--- src/rtl/rvsteel_spi_target_if.sv ---
// rvsteel_spi_target_if: system IO bus bundle for the SPI target register block
// master drives address/strobes/write data; slave returns read data and acknowledges
interface rvsteel_spi_target_if;
    logic [4:0]  rw_address;
    logic [31:0] read_data;
    logic        read_request;
    logic        read_response;
    logic [7:0]  write_data;
    logic [3:0]  write_strobe;
    logic        write_request;
    logic        write_response;
    modport master (
        output rw_address, read_request, write_data, write_strobe, write_request,
        input  read_data, read_response, write_response
    );
    modport slave (
        input  rw_address, read_request, write_data, write_strobe, write_request,
        output read_data, read_response, write_response
    );
endinterface

--- src/rtl/rvsteel_spi_target.sv ---
// rvsteel_spi_target: SPI target with memory-mapped CPOL/CPHA/TXDATA/RXDATA/STATUS registers
// ports: clock, reset (sync, active-high); bus (IO bus slave); sclk/pico/cs async SPI inputs; poci SPI output
module rvsteel_spi_target (
    input  logic                       clock,
    input  logic                       reset,
    rvsteel_spi_target_if.slave        bus,
    input  logic                       sclk,
    input  logic                       pico,
    input  logic                       cs,
    output logic                       poci
);
    logic [2:0] sclk_s, pico_s, cs_s;
    logic       cpol, cpha, tx_full, rx_valid, overrun;
    logic [7:0] tx_buf, rx_data, rx_shift, tx_shift;
    logic [2:0] bit_count;
    logic       selected, cs_fall, cs_rise, sclk_edge, leading, trailing, sample, shift;
    logic       wr, wr_tx, rx_read, complete, load;
    logic [7:0] rx_next;
    logic [31:0] rd_mux;
    always_comb begin
        selected  = ~cs_s[1];
        cs_fall   = cs_s[2] & ~cs_s[1];
        cs_rise   = ~cs_s[2] & cs_s[1];
        sclk_edge = selected & (sclk_s[2] ^ sclk_s[1]);
        leading   = sclk_edge & (sclk_s[1] != cpol);
        trailing  = sclk_edge & (sclk_s[1] == cpol);
        sample    = cpha ? trailing : leading;
        shift     = cpha ? leading : trailing;
        wr        = bus.write_request & (&bus.write_strobe);
        wr_tx     = wr & (bus.rw_address == 5'h08);
        rx_read   = bus.read_request & (bus.rw_address == 5'h0c);
        complete  = sample & (bit_count == 3'd7);
        // CPHA=0 has no shift edge before the first bit, so the first byte loads at cs fall
        load      = (cs_fall & ~cpha) | (shift & (bit_count == 3'd0));
        // pico_s[2] is the pin level just before the detected sclk edge
        rx_next   = {rx_shift[6:0], pico_s[2]};
        rd_mux    = bus.rw_address == 5'h00 ? {31'b0, cpol} :
                    bus.rw_address == 5'h04 ? {31'b0, cpha} :
                    bus.rw_address == 5'h08 ? {24'b0, tx_buf} :
                    bus.rw_address == 5'h0c ? {24'b0, rx_data} :
                    bus.rw_address == 5'h10 ? {28'b0, selected, overrun, tx_full, rx_valid} :
                    32'hdeadbeef;
    end
    always_ff @(posedge clock) begin
        if (reset) begin
            sclk_s             <= 3'b000;
            pico_s             <= 3'b000;
            cs_s               <= 3'b111;
            bus.read_response  <= 1'b0;
            bus.write_response <= 1'b0;
            bus.read_data      <= 32'hdeadbeef;
            cpol               <= 1'b0;
            cpha               <= 1'b0;
            tx_buf             <= 8'h00;
            tx_full            <= 1'b0;
            rx_data            <= 8'h00;
            rx_valid           <= 1'b0;
            overrun            <= 1'b0;
            rx_shift           <= 8'h00;
            tx_shift           <= 8'hff;
            bit_count          <= 3'd0;
            poci               <= 1'b1;
        end else begin
            sclk_s             <= {sclk_s[1:0], sclk};
            pico_s             <= {pico_s[1:0], pico};
            cs_s               <= {cs_s[1:0], cs};
            bus.read_response  <= bus.read_request;
            bus.write_response <= bus.write_request;
            bus.read_data      <= bus.read_request ? rd_mux : 32'hdeadbeef;
            if (wr & (bus.rw_address == 5'h00) & ~selected)
                cpol <= bus.write_data[0];
            if (wr & (bus.rw_address == 5'h04) & ~selected)
                cpha <= bus.write_data[0];
            if (wr_tx)
                tx_buf <= bus.write_data;
            tx_full  <= wr_tx | (tx_full & ~load);
            rx_valid <= complete | (rx_valid & ~rx_read);
            overrun  <= (complete & rx_valid & ~rx_read) |
                        (overrun & ~(wr & (bus.rw_address == 5'h10) & bus.write_data[2]));
            if (complete)
                rx_data <= rx_next;
            if (cs_fall | cs_rise) begin
                bit_count <= 3'd0;
                rx_shift  <= 8'h00;
            end else if (sample) begin
                bit_count <= bit_count + 3'd1;
                rx_shift  <= rx_next;
            end
            if (cs_rise)
                tx_shift <= 8'hff;
            else if (load)
                tx_shift <= tx_full ? tx_buf : 8'hff;
            else if (shift)
                tx_shift <= {tx_shift[6:0], 1'b1};
            poci <= selected ? tx_shift[7] : 1'b1;
        end
    end
endmodule
--- src/flat_wrapper.sv ---
// flat-port wrapper written by rule: the top's interface ports become plain ports
module rvsteel_spi_target_flat 
  (clock, reset, sclk, pico, cs, poci, bus_rw_address, bus_read_request, bus_write_data, bus_write_strobe, bus_write_request, bus_read_data, bus_read_response, bus_write_response);
  rvsteel_spi_target_if bus_i ();
  input  logic clock;
  input  logic reset;
  input  logic sclk;
  input  logic pico;
  input  logic cs;
  output logic poci;
  input wire logic [$bits(bus_i.rw_address)-1:0] bus_rw_address;
  input wire logic [$bits(bus_i.read_request)-1:0] bus_read_request;
  input wire logic [$bits(bus_i.write_data)-1:0] bus_write_data;
  input wire logic [$bits(bus_i.write_strobe)-1:0] bus_write_strobe;
  input wire logic [$bits(bus_i.write_request)-1:0] bus_write_request;
  output wire logic [$bits(bus_i.read_data)-1:0] bus_read_data;
  output wire logic [$bits(bus_i.read_response)-1:0] bus_read_response;
  output wire logic [$bits(bus_i.write_response)-1:0] bus_write_response;
  assign bus_i.rw_address = bus_rw_address;
  assign bus_i.read_request = bus_read_request;
  assign bus_i.write_data = bus_write_data;
  assign bus_i.write_strobe = bus_write_strobe;
  assign bus_i.write_request = bus_write_request;
  assign bus_read_data = bus_i.read_data;
  assign bus_read_response = bus_i.read_response;
  assign bus_write_response = bus_i.write_response;
  rvsteel_spi_target u_core (.clock(clock), .reset(reset), .bus(bus_i), .sclk(sclk), .pico(pico), .cs(cs), .poci(poci));
endmodule
--- config.mk ---
export PLATFORM = ihp-sg13g2
export DESIGN_NAME = rvsteel_spi_target_flat
export DESIGN_NICKNAME = d
export VERILOG_FILES = /design/src/rtl/rvsteel_spi_target_if.sv /design/src/rtl/rvsteel_spi_target.sv /design/src/flat_wrapper.sv
export SDC_FILE = /design/constraint.sdc
export NUM_CORES = 1
export LEC_CHECK = 0
export BUFFER_PORTS_ARGS = -buffer_cell sg13g2_buf_2
export CAP_MARGIN = 0
export CORE_AREA = 18 18 135 138
export DETAILED_ROUTE_END_ITERATION = 8
export DIE_AREA = 0 0 153 156
export HOLD_SLACK_MARGIN = 0.03
export PLACE_DENSITY = 0.65
export SKIP_CTS_REPAIR_TIMING = 1
export SYNTH_ARGS = -nofsm -noshare
export SYNTH_HDL_FRONTEND = slang
export SYNTH_SLANG_ARGS = --single-unit
--- constraint.sdc ---
create_clock -name clock -period 3.7 [get_ports clock]
set_clock_uncertainty 0.2 [all_clocks]
set_input_delay 0.185 -clock clock [delete_from_list [all_inputs] [get_ports clock]]
set_output_delay 0.185 -clock clock [all_outputs]
set_load 0.05 [all_outputs]
==> results of run 1 <==
## area by class of cell
type	count	area, sq um
timing repair buffer	96	1020
inverter	7	38.1
clock inverter	4	21.8
fill	801	6750
multi-input combinational	197	2020
clock buffer	17	392
sequential	60	2940
tie	67	486
## critical path, stage by stage
cell and delay, ps:
dlygate4sd3_1 350, buf_2 80, nand4_1 320, nor4_1 250
nand2_1 90, dlygate4sd3_1 390, a21oi_1 60, dlygate4sd3_1 380
## synthesized netlist by cell type
cell,number,area [sq um]
nor3_2,2,32.7
and3_1,1,12.7
and2_1,14,127
dfrbpq_1,60,2940
or2_1,12,109
o21ai_1,10,90.7
nor2_1,5,36.3
a21oi_1,24,218
a21oi_2,1,14.5
nand3_1,13,118
mux2_2,3,59.9
nor4_1,2,21.8
nand3b_1,16,203
nor4_2,1,21.8
tiehi,1,7.26
tielo,1,7.26
and4_1,1,14.5
buf_8,1,23.6
nor2_2,1,10.9
nand2b_1,22,200
inv_1,7,38.1
a21o_1,3,38.1
nor3_1,3,27.2
buf_2,4,36.3
nand4_1,5,54.4
mux2_1,12,218
nor2b_1,9,81.6
xor2_1,2,29.0
nand2_1,30,218
xnor2_1,3,43.5
or3_1,2,25.4
buf_1,32,232
## per-stage QoR
stage	hold slack [ps]	util [%]	power, mW
floorplan	46.4	-	0.924
global placement	49.1	44.6	0.943
detailed placement	50.8	44.6	0.944
CTS	-212	47.6	1.46
global route	44.7	50.6	1.51
finish	55.8	50.6	1.46
## routing by layer
metal   up-vias  global-route usage [%]  share of wire, %  wire, um
Metal1     1263                       -                 -         -
Metal3       34                    8.48                41      4080
Metal4        0                       0               2.4       241
Metal2      996                    15.3                56      5520
Metal5        -                       0                 0         0
## path summary, 6_finish.rpt
check / start / to / slack (ps)
hold / removal: bus_write_strobe[2] / u_core.overrun$_SDFF_PP0_ / 60
setup / recovery: bus_write_request / u_core.cpol$_SDFFE_PP0P_ / 1610
setup reg to reg: u_core.cs_s[1]$_SDFF_PP1_ / u_core.cpol$_SDFFE_PP0P_ / 1950
hold reg to reg: u_core.pico_s[1]$_SDFF_PP0_ / u_core.pico_s[2]$_SDFF_PP0_ / 60
## power by group through the flow
| stage | logic [mW] | registers (mW) | clock network, mW |
|---|---|---|---|
| 6_report | 0.0869 | 0.865 | 0.512 |
| 5_1_grt | 0.0952 | 0.865 | 0.554 |
| 4_1_cts | 0.0717 | 0.865 | 0.526 |
| 3_5_place_dp | 0.0714 | 0.873 | 0 |
| 3_3_place_gp | 0.0706 | 0.872 | 0 |
| 2_1_floorplan | 0.0476 | 0.877 | 0 |
## sequential cells by signal (all words and copies together) (netlist names)
register                   count
u_core.poci                    1
u_core.cs_s                    3
u_core.tx_buf                  8
u_core.bit_count               3
u_core.tx_full                 1
u_core.tx_shift                8
u_core.cpha                    1
u_core.rx_shift                7
u_core.sclk_s                  3
u_core.cpol                    1
u_core.bus.write_response      1
u_core.rx_data                 8
u_core.rx_valid                1
u_core.bus.read_data           9
u_core.overrun                 1
u_core.pico_s                  3
u_core.bus.read_response       1
## cells by family after synthesis
logic type / after synthesis / share of synthesized area, %
flops: 60 / 55.4
mux: 15 / 5.23
buf+inv: 44 / 6.22
xor+xnor: 5 / 1.37
compound gates: 38 / 6.80
other cells: 2 / 0.273
simple gates: 139 / 24.7
## layout by cell type (no fill, tap or decap), drive strengths merged
master / Yosys / layout
a21o: 3 / 3
a21oi: 25 / 25
and2: 14 / 14
and3: 1 / 1
and4: 1 / 1
buf: 37 / 88
dfrbpq: 60 / 60
dlygate4sd3: 0 / 25
inv: 7 / 11
mux2: 15 / 15
nand2: 30 / 30
nand2b: 22 / 22
nand3: 13 / 13
nand3b: 16 / 16
nand4: 5 / 5
nor2: 6 / 6
nor2b: 9 / 9
nor3: 5 / 5
nor4: 3 / 3
o21ai: 10 / 10
or2: 12 / 12
or3: 2 / 2
tiehi: 1 / 60
tielo: 1 / 7
xnor2: 3 / 3
xor2: 2 / 2
==> results.sh, run 1 <==
export IMPL_run_status="finished, violations left"
export IMPL_failed_checks="max-fanout violations"
export IMPL_area_delta_synth_final_pct=30.3
export IMPL_ios=59
export IMPL_cts_max_path_buffers=2
export IMPL_power_leakage_nw=455
export IMPL_slew_headroom_pct=85.8
export IMPL_numClockSinks=60
export IMPL_n_antenna_cell=0
export IMPL_drive_above_1_share_pct=17.0
export IMPL_power_internal_mw=1.23
export IMPL_fmax_ghz=0.478
export IMPL_rsz0062_at_grt="false"
export IMPL_detail_route_first_pass_iterations=4
export IMPL_grt_pass1_wl_mm=14.9
export IMPL_grt_ovfl_total=0
export IMPL_grt_pass1_vias=2321
export IMPL_switchingPower_mw=0.238
export IMPL_setup_tns_ps=0
export IMPL_clkTransAtPathRegs_ps=30
export IMPL_dieHeight_um=156
export IMPL_drc_errors=0
export IMPL_hp_class="primary input to register"
export IMPL_drt_iter0_drc=101
export IMPL_synth_cell_types=32
export IMPL_hold_viol_final=0
export IMPL_grt_start_max_net_pins=17
export IMPL_clock_tree_root_cell="buf_4"
export IMPL_ys_ff_latch=60
export IMPL_min_path_cells=4
export IMPL_r2r_cells=6
export IMPL_final_cells=448
export IMPL_yosys_warnings=1
export IMPL_cts_inserted_buffers=17
export IMPL_drv_fanout=1
export IMPL_grt_usage_pct=5.71
export IMPL_switching_share_pct=16.3
export IMPL_critPathLaunchType="primary input"
export IMPL_seqPwrFrac_pct=59.1
export IMPL_maxCapViolations=0
export IMPL_rows=31
export IMPL_portBuffers=51
export IMPL_ir_drop_mv=2.33
export IMPL_avgSynthCellArea_sq_um=17.5
export IMPL_coreArea_sq_um=13700
export IMPL_finalInstanceArea_sq_um=6920
export IMPL_period_share_pct=56.6
export IMPL_worst_path_max_fanout=5
export IMPL_arrival_ps=2100
export IMPL_routed_wl_mm=9.84
export IMPL_worstMarginPinSlew_ps=355
export IMPL_p_clk_share_pct=35.0
export IMPL_fin_ws_ps=1610
export IMPL_worstSkewPairLatency_ps=330
export IMPL_routed_via_density=5.12
export IMPL_hpwlAfterDp_mm=7.40
export IMPL_num_vias=2293
export IMPL_netlist_area_sq_um=5310
export IMPL_cts_tree="done"
export IMPL_wire_per_inst_um=22.0
export IMPL_dieWidth_um=153
export IMPL_place_ws_ps=1980
export IMPL_place_congestion=0.554
export IMPL_period_minus_slack_ps=2090
export IMPL_place_area_sq_um=6100
export IMPL_dp_cells=402
export IMPL_worstSetupEndpointType="register"
export IMPL_fin_nets=470
export IMPL_tapCellCount=0
export IMPL_comb_power_share_pct=5.9
export IMPL_fp_dieArea_sq_um=23900
export IMPL_slew_violations=0
export IMPL_crit_type="primary input to register"
export IMPL_postRouteAntennaNets=0
export IMPL_yosysSeqAreaShare_pct=55.4
export IMPL_powerDensity_nw_per_um2=212
export IMPL_setup_viol=0
export IMPL_h_tree_depth=4
export IMPL_postSynthCellCount=303
export IMPL_start_util_pct=38.8
export IMPL_required_ps=3710
export IMPL_antenna_found_initial=0
(Power assumes the default switching activity.)
==> run 2: changes to the inputs <==
- clock period: 3.7 -> 2.2 ns (I/O delays scaled with it)
==> results.sh, run 2 (synthesis gave the netlist of run 1 again) <==
export IMPL_coreArea_sq_um=13700
export IMPL_power_leakage_nw=458
export IMPL_num_vias=2344
export IMPL_clock_tree_root_cell="buf_4"
export IMPL_cp_cell_sequence="dlygate4sd3_1 > buf_2 > nand4_1 > nor4_1 > nand2_1 > dlygate4sd3_1 > a21oi_1 > dlygate4sd3_1"
export IMPL_run_status="finished, violations left"
export IMPL_routed_wl_mm=9.92
export IMPL_hold_viol_final=0
export IMPL_detail_route_first_pass_iterations=4
export IMPL_area_delta_synth_final_pct=32.3
export IMPL_fp_dieArea_sq_um=23900
export IMPL_n_antenna_cell=0
export IMPL_worstSetupEndpointType="register"
export IMPL_switching_share_pct=16.4
export IMPL_grt_ovfl_total=0
export IMPL_tapCellCount=0
export IMPL_required_ps=2220
export IMPL_p_clk_share_pct=35.1
export IMPL_powerDensity_nw_per_um2=352
export IMPL_period_share_pct=90.5
export IMPL_cp_slowest_cell="dlygate4sd3_1"
export IMPL_failed_checks="max-fanout violations"
export IMPL_start_util_pct=38.8
export IMPL_crit_type="primary input to register"
export IMPL_worst_path_max_fanout=5
export IMPL_p_total_mw=2.47
export IMPL_grt_pass1_vias=2363
export IMPL_dieHeight_um=156
export IMPL_cts_inserted_buffers=17
export IMPL_final_cell_mix="60 x dfrbpq_1, 60 x tiehi, 51 x buf_2"
export IMPL_numClockSinks=60
export IMPL_power_internal_mw=2.06
export IMPL_wl_metal2_mm=5.57
export IMPL_fmax_ghz=0.502
export IMPL_dr_wl_metal4_um=346
export IMPL_routed_via_density=5.15
export IMPL_seqPwrFrac_pct=58.9
export IMPL_drt_iter0_drc=131
export IMPL_worstSkewPairLatency_ps=330
export IMPL_setup_tns_ps=0
export IMPL_largest_register_ffs=9
export IMPL_rows=31
export IMPL_comb_power_share_pct=6.0
export IMPL_r2r_cells=6
export IMPL_regMostFlops="u_core.bus.read_data"
export IMPL_clkTransAtPathRegs_ps=30
export IMPL_cts_max_path_buffers=2
export IMPL_wire_per_inst_um=21.8
export IMPL_dieWidth_um=153
export IMPL_drive_above_1_share_pct=16.7
export IMPL_switchingPower_mw=0.405
export IMPL_fin_nets=477
export IMPL_drc_errors=0
export IMPL_hpwlAfterDp_mm=7.56
export IMPL_arrival_ps=2010
export IMPL_setup_viol=0
export IMPL_ios=59
export IMPL_place_congestion=0.554
export IMPL_max_stage_delay_ps=390
export IMPL_worstMarginPinSlew_ps=322
export IMPL_cp_common_cell="dlygate4sd3_1"
export IMPL_slew_violations=0
export IMPL_cts_tree="done"
export IMPL_grt_start_max_net_pins=17
export IMPL_hp_class="primary input to register"
export IMPL_postRouteAntennaNets=0
export IMPL_rsz0062_at_grt="false"
export IMPL_route_metal3_wl_mm=4.00
export IMPL_critPathLaunchType="primary input"
export IMPL_ir_drop_mv=4.34
export IMPL_period_minus_slack_ps=1990
export IMPL_drv_fanout=1
export IMPL_min_path_cells=5
export IMPL_portBuffers=51
export IMPL_slew_headroom_pct=87.1
export IMPL_grt_pass1_wl_mm=14.9
export IMPL_maxCapViolations=0
export IMPL_h_tree_depth=4
export IMPL_antenna_found_initial=0
export IMPL_grt_usage_pct=5.73
==> run 2: cell types whose count changed in the layout (fill, tap and decap cells not counted) <==
cell	change
dlygate4sd3_1	+6
buf_1	+1
==> run 2: final cells by class <==
class | instances | area (sq um)
Inverter | 7 | 38.1
Multi-Input combinational cell | 197 | 2020
Tie cell | 67 | 486
Timing Repair Buffer | 103 | 1120
Clock inverter | 4 | 21.8
Sequential cell | 60 | 2940
Clock buffer | 17 | 392
Fill cell | 772 | 6640
==> run 2: power groups by stage <==
stage               Sequential, mW  Combinational, mW  Clock, mW
floorplan                     1.47             0.0799          0
global placement              1.47              0.117          0
detailed placement            1.47              0.119          0
CTS                           1.45              0.119      0.890
global route                  1.45              0.162      0.940
finish                        1.45              0.149      0.867
==> run 2: worst paths after layout <==
kind                                                  start                            end  slack [ps]
worst max-delay path                      bus_write_request       u_core.cpol$_SDFFE_PP0P_         210
worst min-delay path                    bus_write_strobe[1]  u_core.tx_buf[3]$_SDFFE_PP0P_          20
worst min register to register  u_core.pico_s[0]$_SDFF_PP0_    u_core.pico_s[1]$_SDFF_PP0_          60
worst max register to register    u_core.cs_s[1]$_SDFF_PP1_       u_core.cpol$_SDFFE_PP0P_         410
==> run 2: metrics by stage <==
step | cell area [sq um] | hold WS, ps | util (%) | cells | worst slack (ps)
CTS | 6520 | -283 | 47.7 | 424 | 637
floorplan | 5780 | 0.128 | - | 368 | 785
global route | 7020 | 39.2 | 51.4 | 455 | 124
finish | 7020 | 21.5 | 51.4 | 455 | 209
detailed placement | 6100 | 53.8 | 44.7 | 403 | 662
global placement | 6100 | 49.1 | 44.7 | 403 | 697
==> run 2: metal layers <==
| layer | share of wire [%] | GRT usage, % | up-vias |
|---|---|---|---|
| Metal1 | - | - | 1277 |
| Metal2 | 56 | 15.3 | 1011 |
| Metal3 | 40 | 8.48 | 56 |
| Metal4 | 3.5 | 0.118 | 0 |
| Metal5 | 0 | 0 | - |
==> run 2: critical path: cells and delay by family <==
family / cells / cell delay [ps]
buffers and inverters: 4 / 1190
AND/OR/NAND/NOR: 3 / 650
AO/OA/AOI/OAI: 1 / 60
==> run 3: changes to the inputs <==
- CELL_PAD_IN_SITES_DETAIL_PLACEMENT: not set -> 0
- CELL_PAD_IN_SITES_GLOBAL_PLACEMENT: not set -> 1
- PLACE_DENSITY: 0.65 -> 0.78
==> results.sh, run 3 (synthesis gave the netlist of run 1 again) <==
export IMPL_run_status="finished, violations left"
export IMPL_failed_checks="max-fanout violations"
export IMPL_antenna_found_initial=0
export IMPL_final_cells=468
export IMPL_cts_tree="done"
export IMPL_place_area_sq_um=6100
export IMPL_cts_inserted_buffers=17
export IMPL_rrSetupSlack_ps=650
export IMPL_rows=31
export IMPL_setup_tns_ps=0
export IMPL_portBuffers=51
export IMPL_setup_viol=0
export IMPL_cp_cell_sequence="dlygate4sd3_1 > buf_2 > nor3_2 > nand2_1 > nor3_2 > nand2_1 > dlygate4sd3_1 > a21oi_1 > dlygate4sd3_1"
export IMPL_sequential_cell_area_sq_um=2940
export IMPL_wl_metal2_mm=5.55
export IMPL_finalInstanceArea_sq_um=7240
export IMPL_max_stage_delay_ps=410
export IMPL_fmax_ghz=0.459
export IMPL_clkTransAtPathRegs_ps=30
export IMPL_grt_ovfl_total=0
export IMPL_worstSetupEndpointType="register"
export IMPL_worst_path_max_fanout=8
export IMPL_grt_usage_pct=5.52
export IMPL_p_total_mw=2.46
export IMPL_slew_headroom_pct=88.3
export IMPL_hp_class="register to register"
export IMPL_clock_tree_root_cell="buf_4"
export IMPL_routed_wl_mm=9.91
export IMPL_hold_path_end="u_core.sclk_s[1]$_SDFF_PP0_"
export IMPL_h_tree_depth=4
export IMPL_fp_dieArea_sq_um=23900
export IMPL_place_congestion=0.564
export IMPL_hold_viol_final=0
export IMPL_drc_errors=0
export IMPL_fin_nets=490
export IMPL_maxCapViolations=0
export IMPL_cp_common_cell="dlygate4sd3_1"
export IMPL_largest_register_ffs=9
export IMPL_grt_pass1_vias=2281
export IMPL_drive_above_1_share_pct=16.2
export IMPL_coreArea_sq_um=13700
export IMPL_final_util_pct=52.9
export IMPL_ir_drop_mv=7.44
export IMPL_wire_per_inst_um=21.2
export IMPL_dp_cells=403
export IMPL_tapCellCount=0
export IMPL_period_share_pct=98.9
export IMPL_place_ws_ps=713
export IMPL_ios=59
export IMPL_hpwlAfterDp_mm=7.24
export IMPL_hold_ws_ps=56.9
export IMPL_grt_pass1_wl_mm=14.3
export IMPL_r2r_start="u_core.tx_buf[1]$_SDFFE_PP0P_"
export IMPL_postRouteAntennaNets=0
export IMPL_required_ps=2210
export IMPL_reg2reg_to="u_core.bus.read_data[1]$_SDFF_PP1_"
export IMPL_drv_fanout=1
export IMPL_regMostFlops="u_core.bus.read_data"
export IMPL_n_antenna_cell=0
export IMPL_switchingPower_mw=0.397
export IMPL_start_util_pct=38.8
export IMPL_power_leakage_nw=450
export IMPL_num_vias=2404
export IMPL_route_metal3_wl_mm=3.95
export IMPL_final_cell_mix="60 x dfrbpq_1, 60 x tiehi, 51 x buf_2"
export IMPL_routed_via_density=5.14
export IMPL_drt_iter0_drc=189
export IMPL_cts_max_path_buffers=2
export IMPL_critical_path_buf_inv_count=4
export IMPL_seqPwrFrac_pct=59.1
export IMPL_worstMarginPinSlew_ps=294
export IMPL_critPathTopFamily="buffers and inverters"
export IMPL_r2r_cells=5
export IMPL_crit_type="primary input to register"
export IMPL_arrival_ps=2190
export IMPL_hp_start="u_core.sclk_s[0]$_SDFF_PP0_"
export IMPL_dr_wl_metal4_um=399
export IMPL_p_clk_share_pct=34.9
export IMPL_period_minus_slack_ps=2180
export IMPL_cp_slowest_cell="dlygate4sd3_1"
export IMPL_dieWidth_um=153
export IMPL_dieHeight_um=156
export IMPL_powerDensity_nw_per_um2=340
export IMPL_worstSkewPairLatency_ps=330
export IMPL_multiInputGateArea_sq_um=2020
export IMPL_switching_share_pct=16.1
export IMPL_area_delta_synth_final_pct=36.3
export IMPL_min_path_cells=1
export IMPL_detail_route_first_pass_iterations=4
export IMPL_fin_ws_ps=23.3
export IMPL_critPathLaunchType="primary input"
export IMPL_slew_violations=0
export IMPL_comb_power_share_pct=6.0
export IMPL_n_fill_cell=751
export IMPL_numClockSinks=60
export IMPL_grt_start_max_net_pins=17
export IMPL_power_internal_mw=2.06
[run 3: how the worst max path moves through the flow]
stage / from / end / slack [ps] / depth (start not counted)
floorplan: u_core.cpha$_SDFFE_PP0P_ / u_core.overrun$_SDFF_PP0_ / 790 / 6
global placement: u_core.cpol$_SDFFE_PP0P_ / u_core.tx_shift[7]$_SDFFE_PP1P_ / 710 / 7
detailed placement: u_core.cpol$_SDFFE_PP0P_ / u_core.tx_shift[6]$_SDFFE_PP1P_ / 710 / 7
CTS: u_core.cpol$_SDFFE_PP0P_ / u_core.overrun$_SDFF_PP0_ / 680 / 6
global route: bus_rw_address[1] / u_core.tx_buf[7]$_SDFFE_PP0P_ / -90 / 9
finish: bus_rw_address[1] / u_core.tx_buf[7]$_SDFFE_PP0P_ / 20 / 9
[run 3: layout make-up]
cell class,count,share of cell area [%]
Clock inverter,4,0.301
Clock buffer,17,5.42
Inverter,7,0.527
Tie cell,67,6.72
Timing Repair Buffer,116,18.4
Sequential cell,60,40.6
Multi-Input combinational cell,197,28.0
[run 3: worst reg2reg max path, stage delays in order (launching register included)]
cell and delay, ps:
dfrbpq_1 200, mux2_1 130, nand3_1 40, dlygate4sd3_1 370, nand3_1 90, dlygate4sd3_1 400
[run 3: power by group through the flow]
stage	Sequential, mW	Combinational (mW)	Clock, mW
after floorplan	1.47	0.0799	0
after global placement	1.47	0.117	0
after detailed placement	1.47	0.118	0
after CTS	1.45	0.119	0.878
after global routing	1.45	0.161	0.928
final	1.45	0.148	0.859
[run 3: routing by layer]
layer / share of wire, % / vias up / global-route usage (%)
Metal1: - / 1308 / -
Metal2: 56 / 1041 / 14.6
Metal4: 4.0 / 2 / 0
Metal3: 40 / 53 / 8.34
Metal5: 0.061 / - / 0
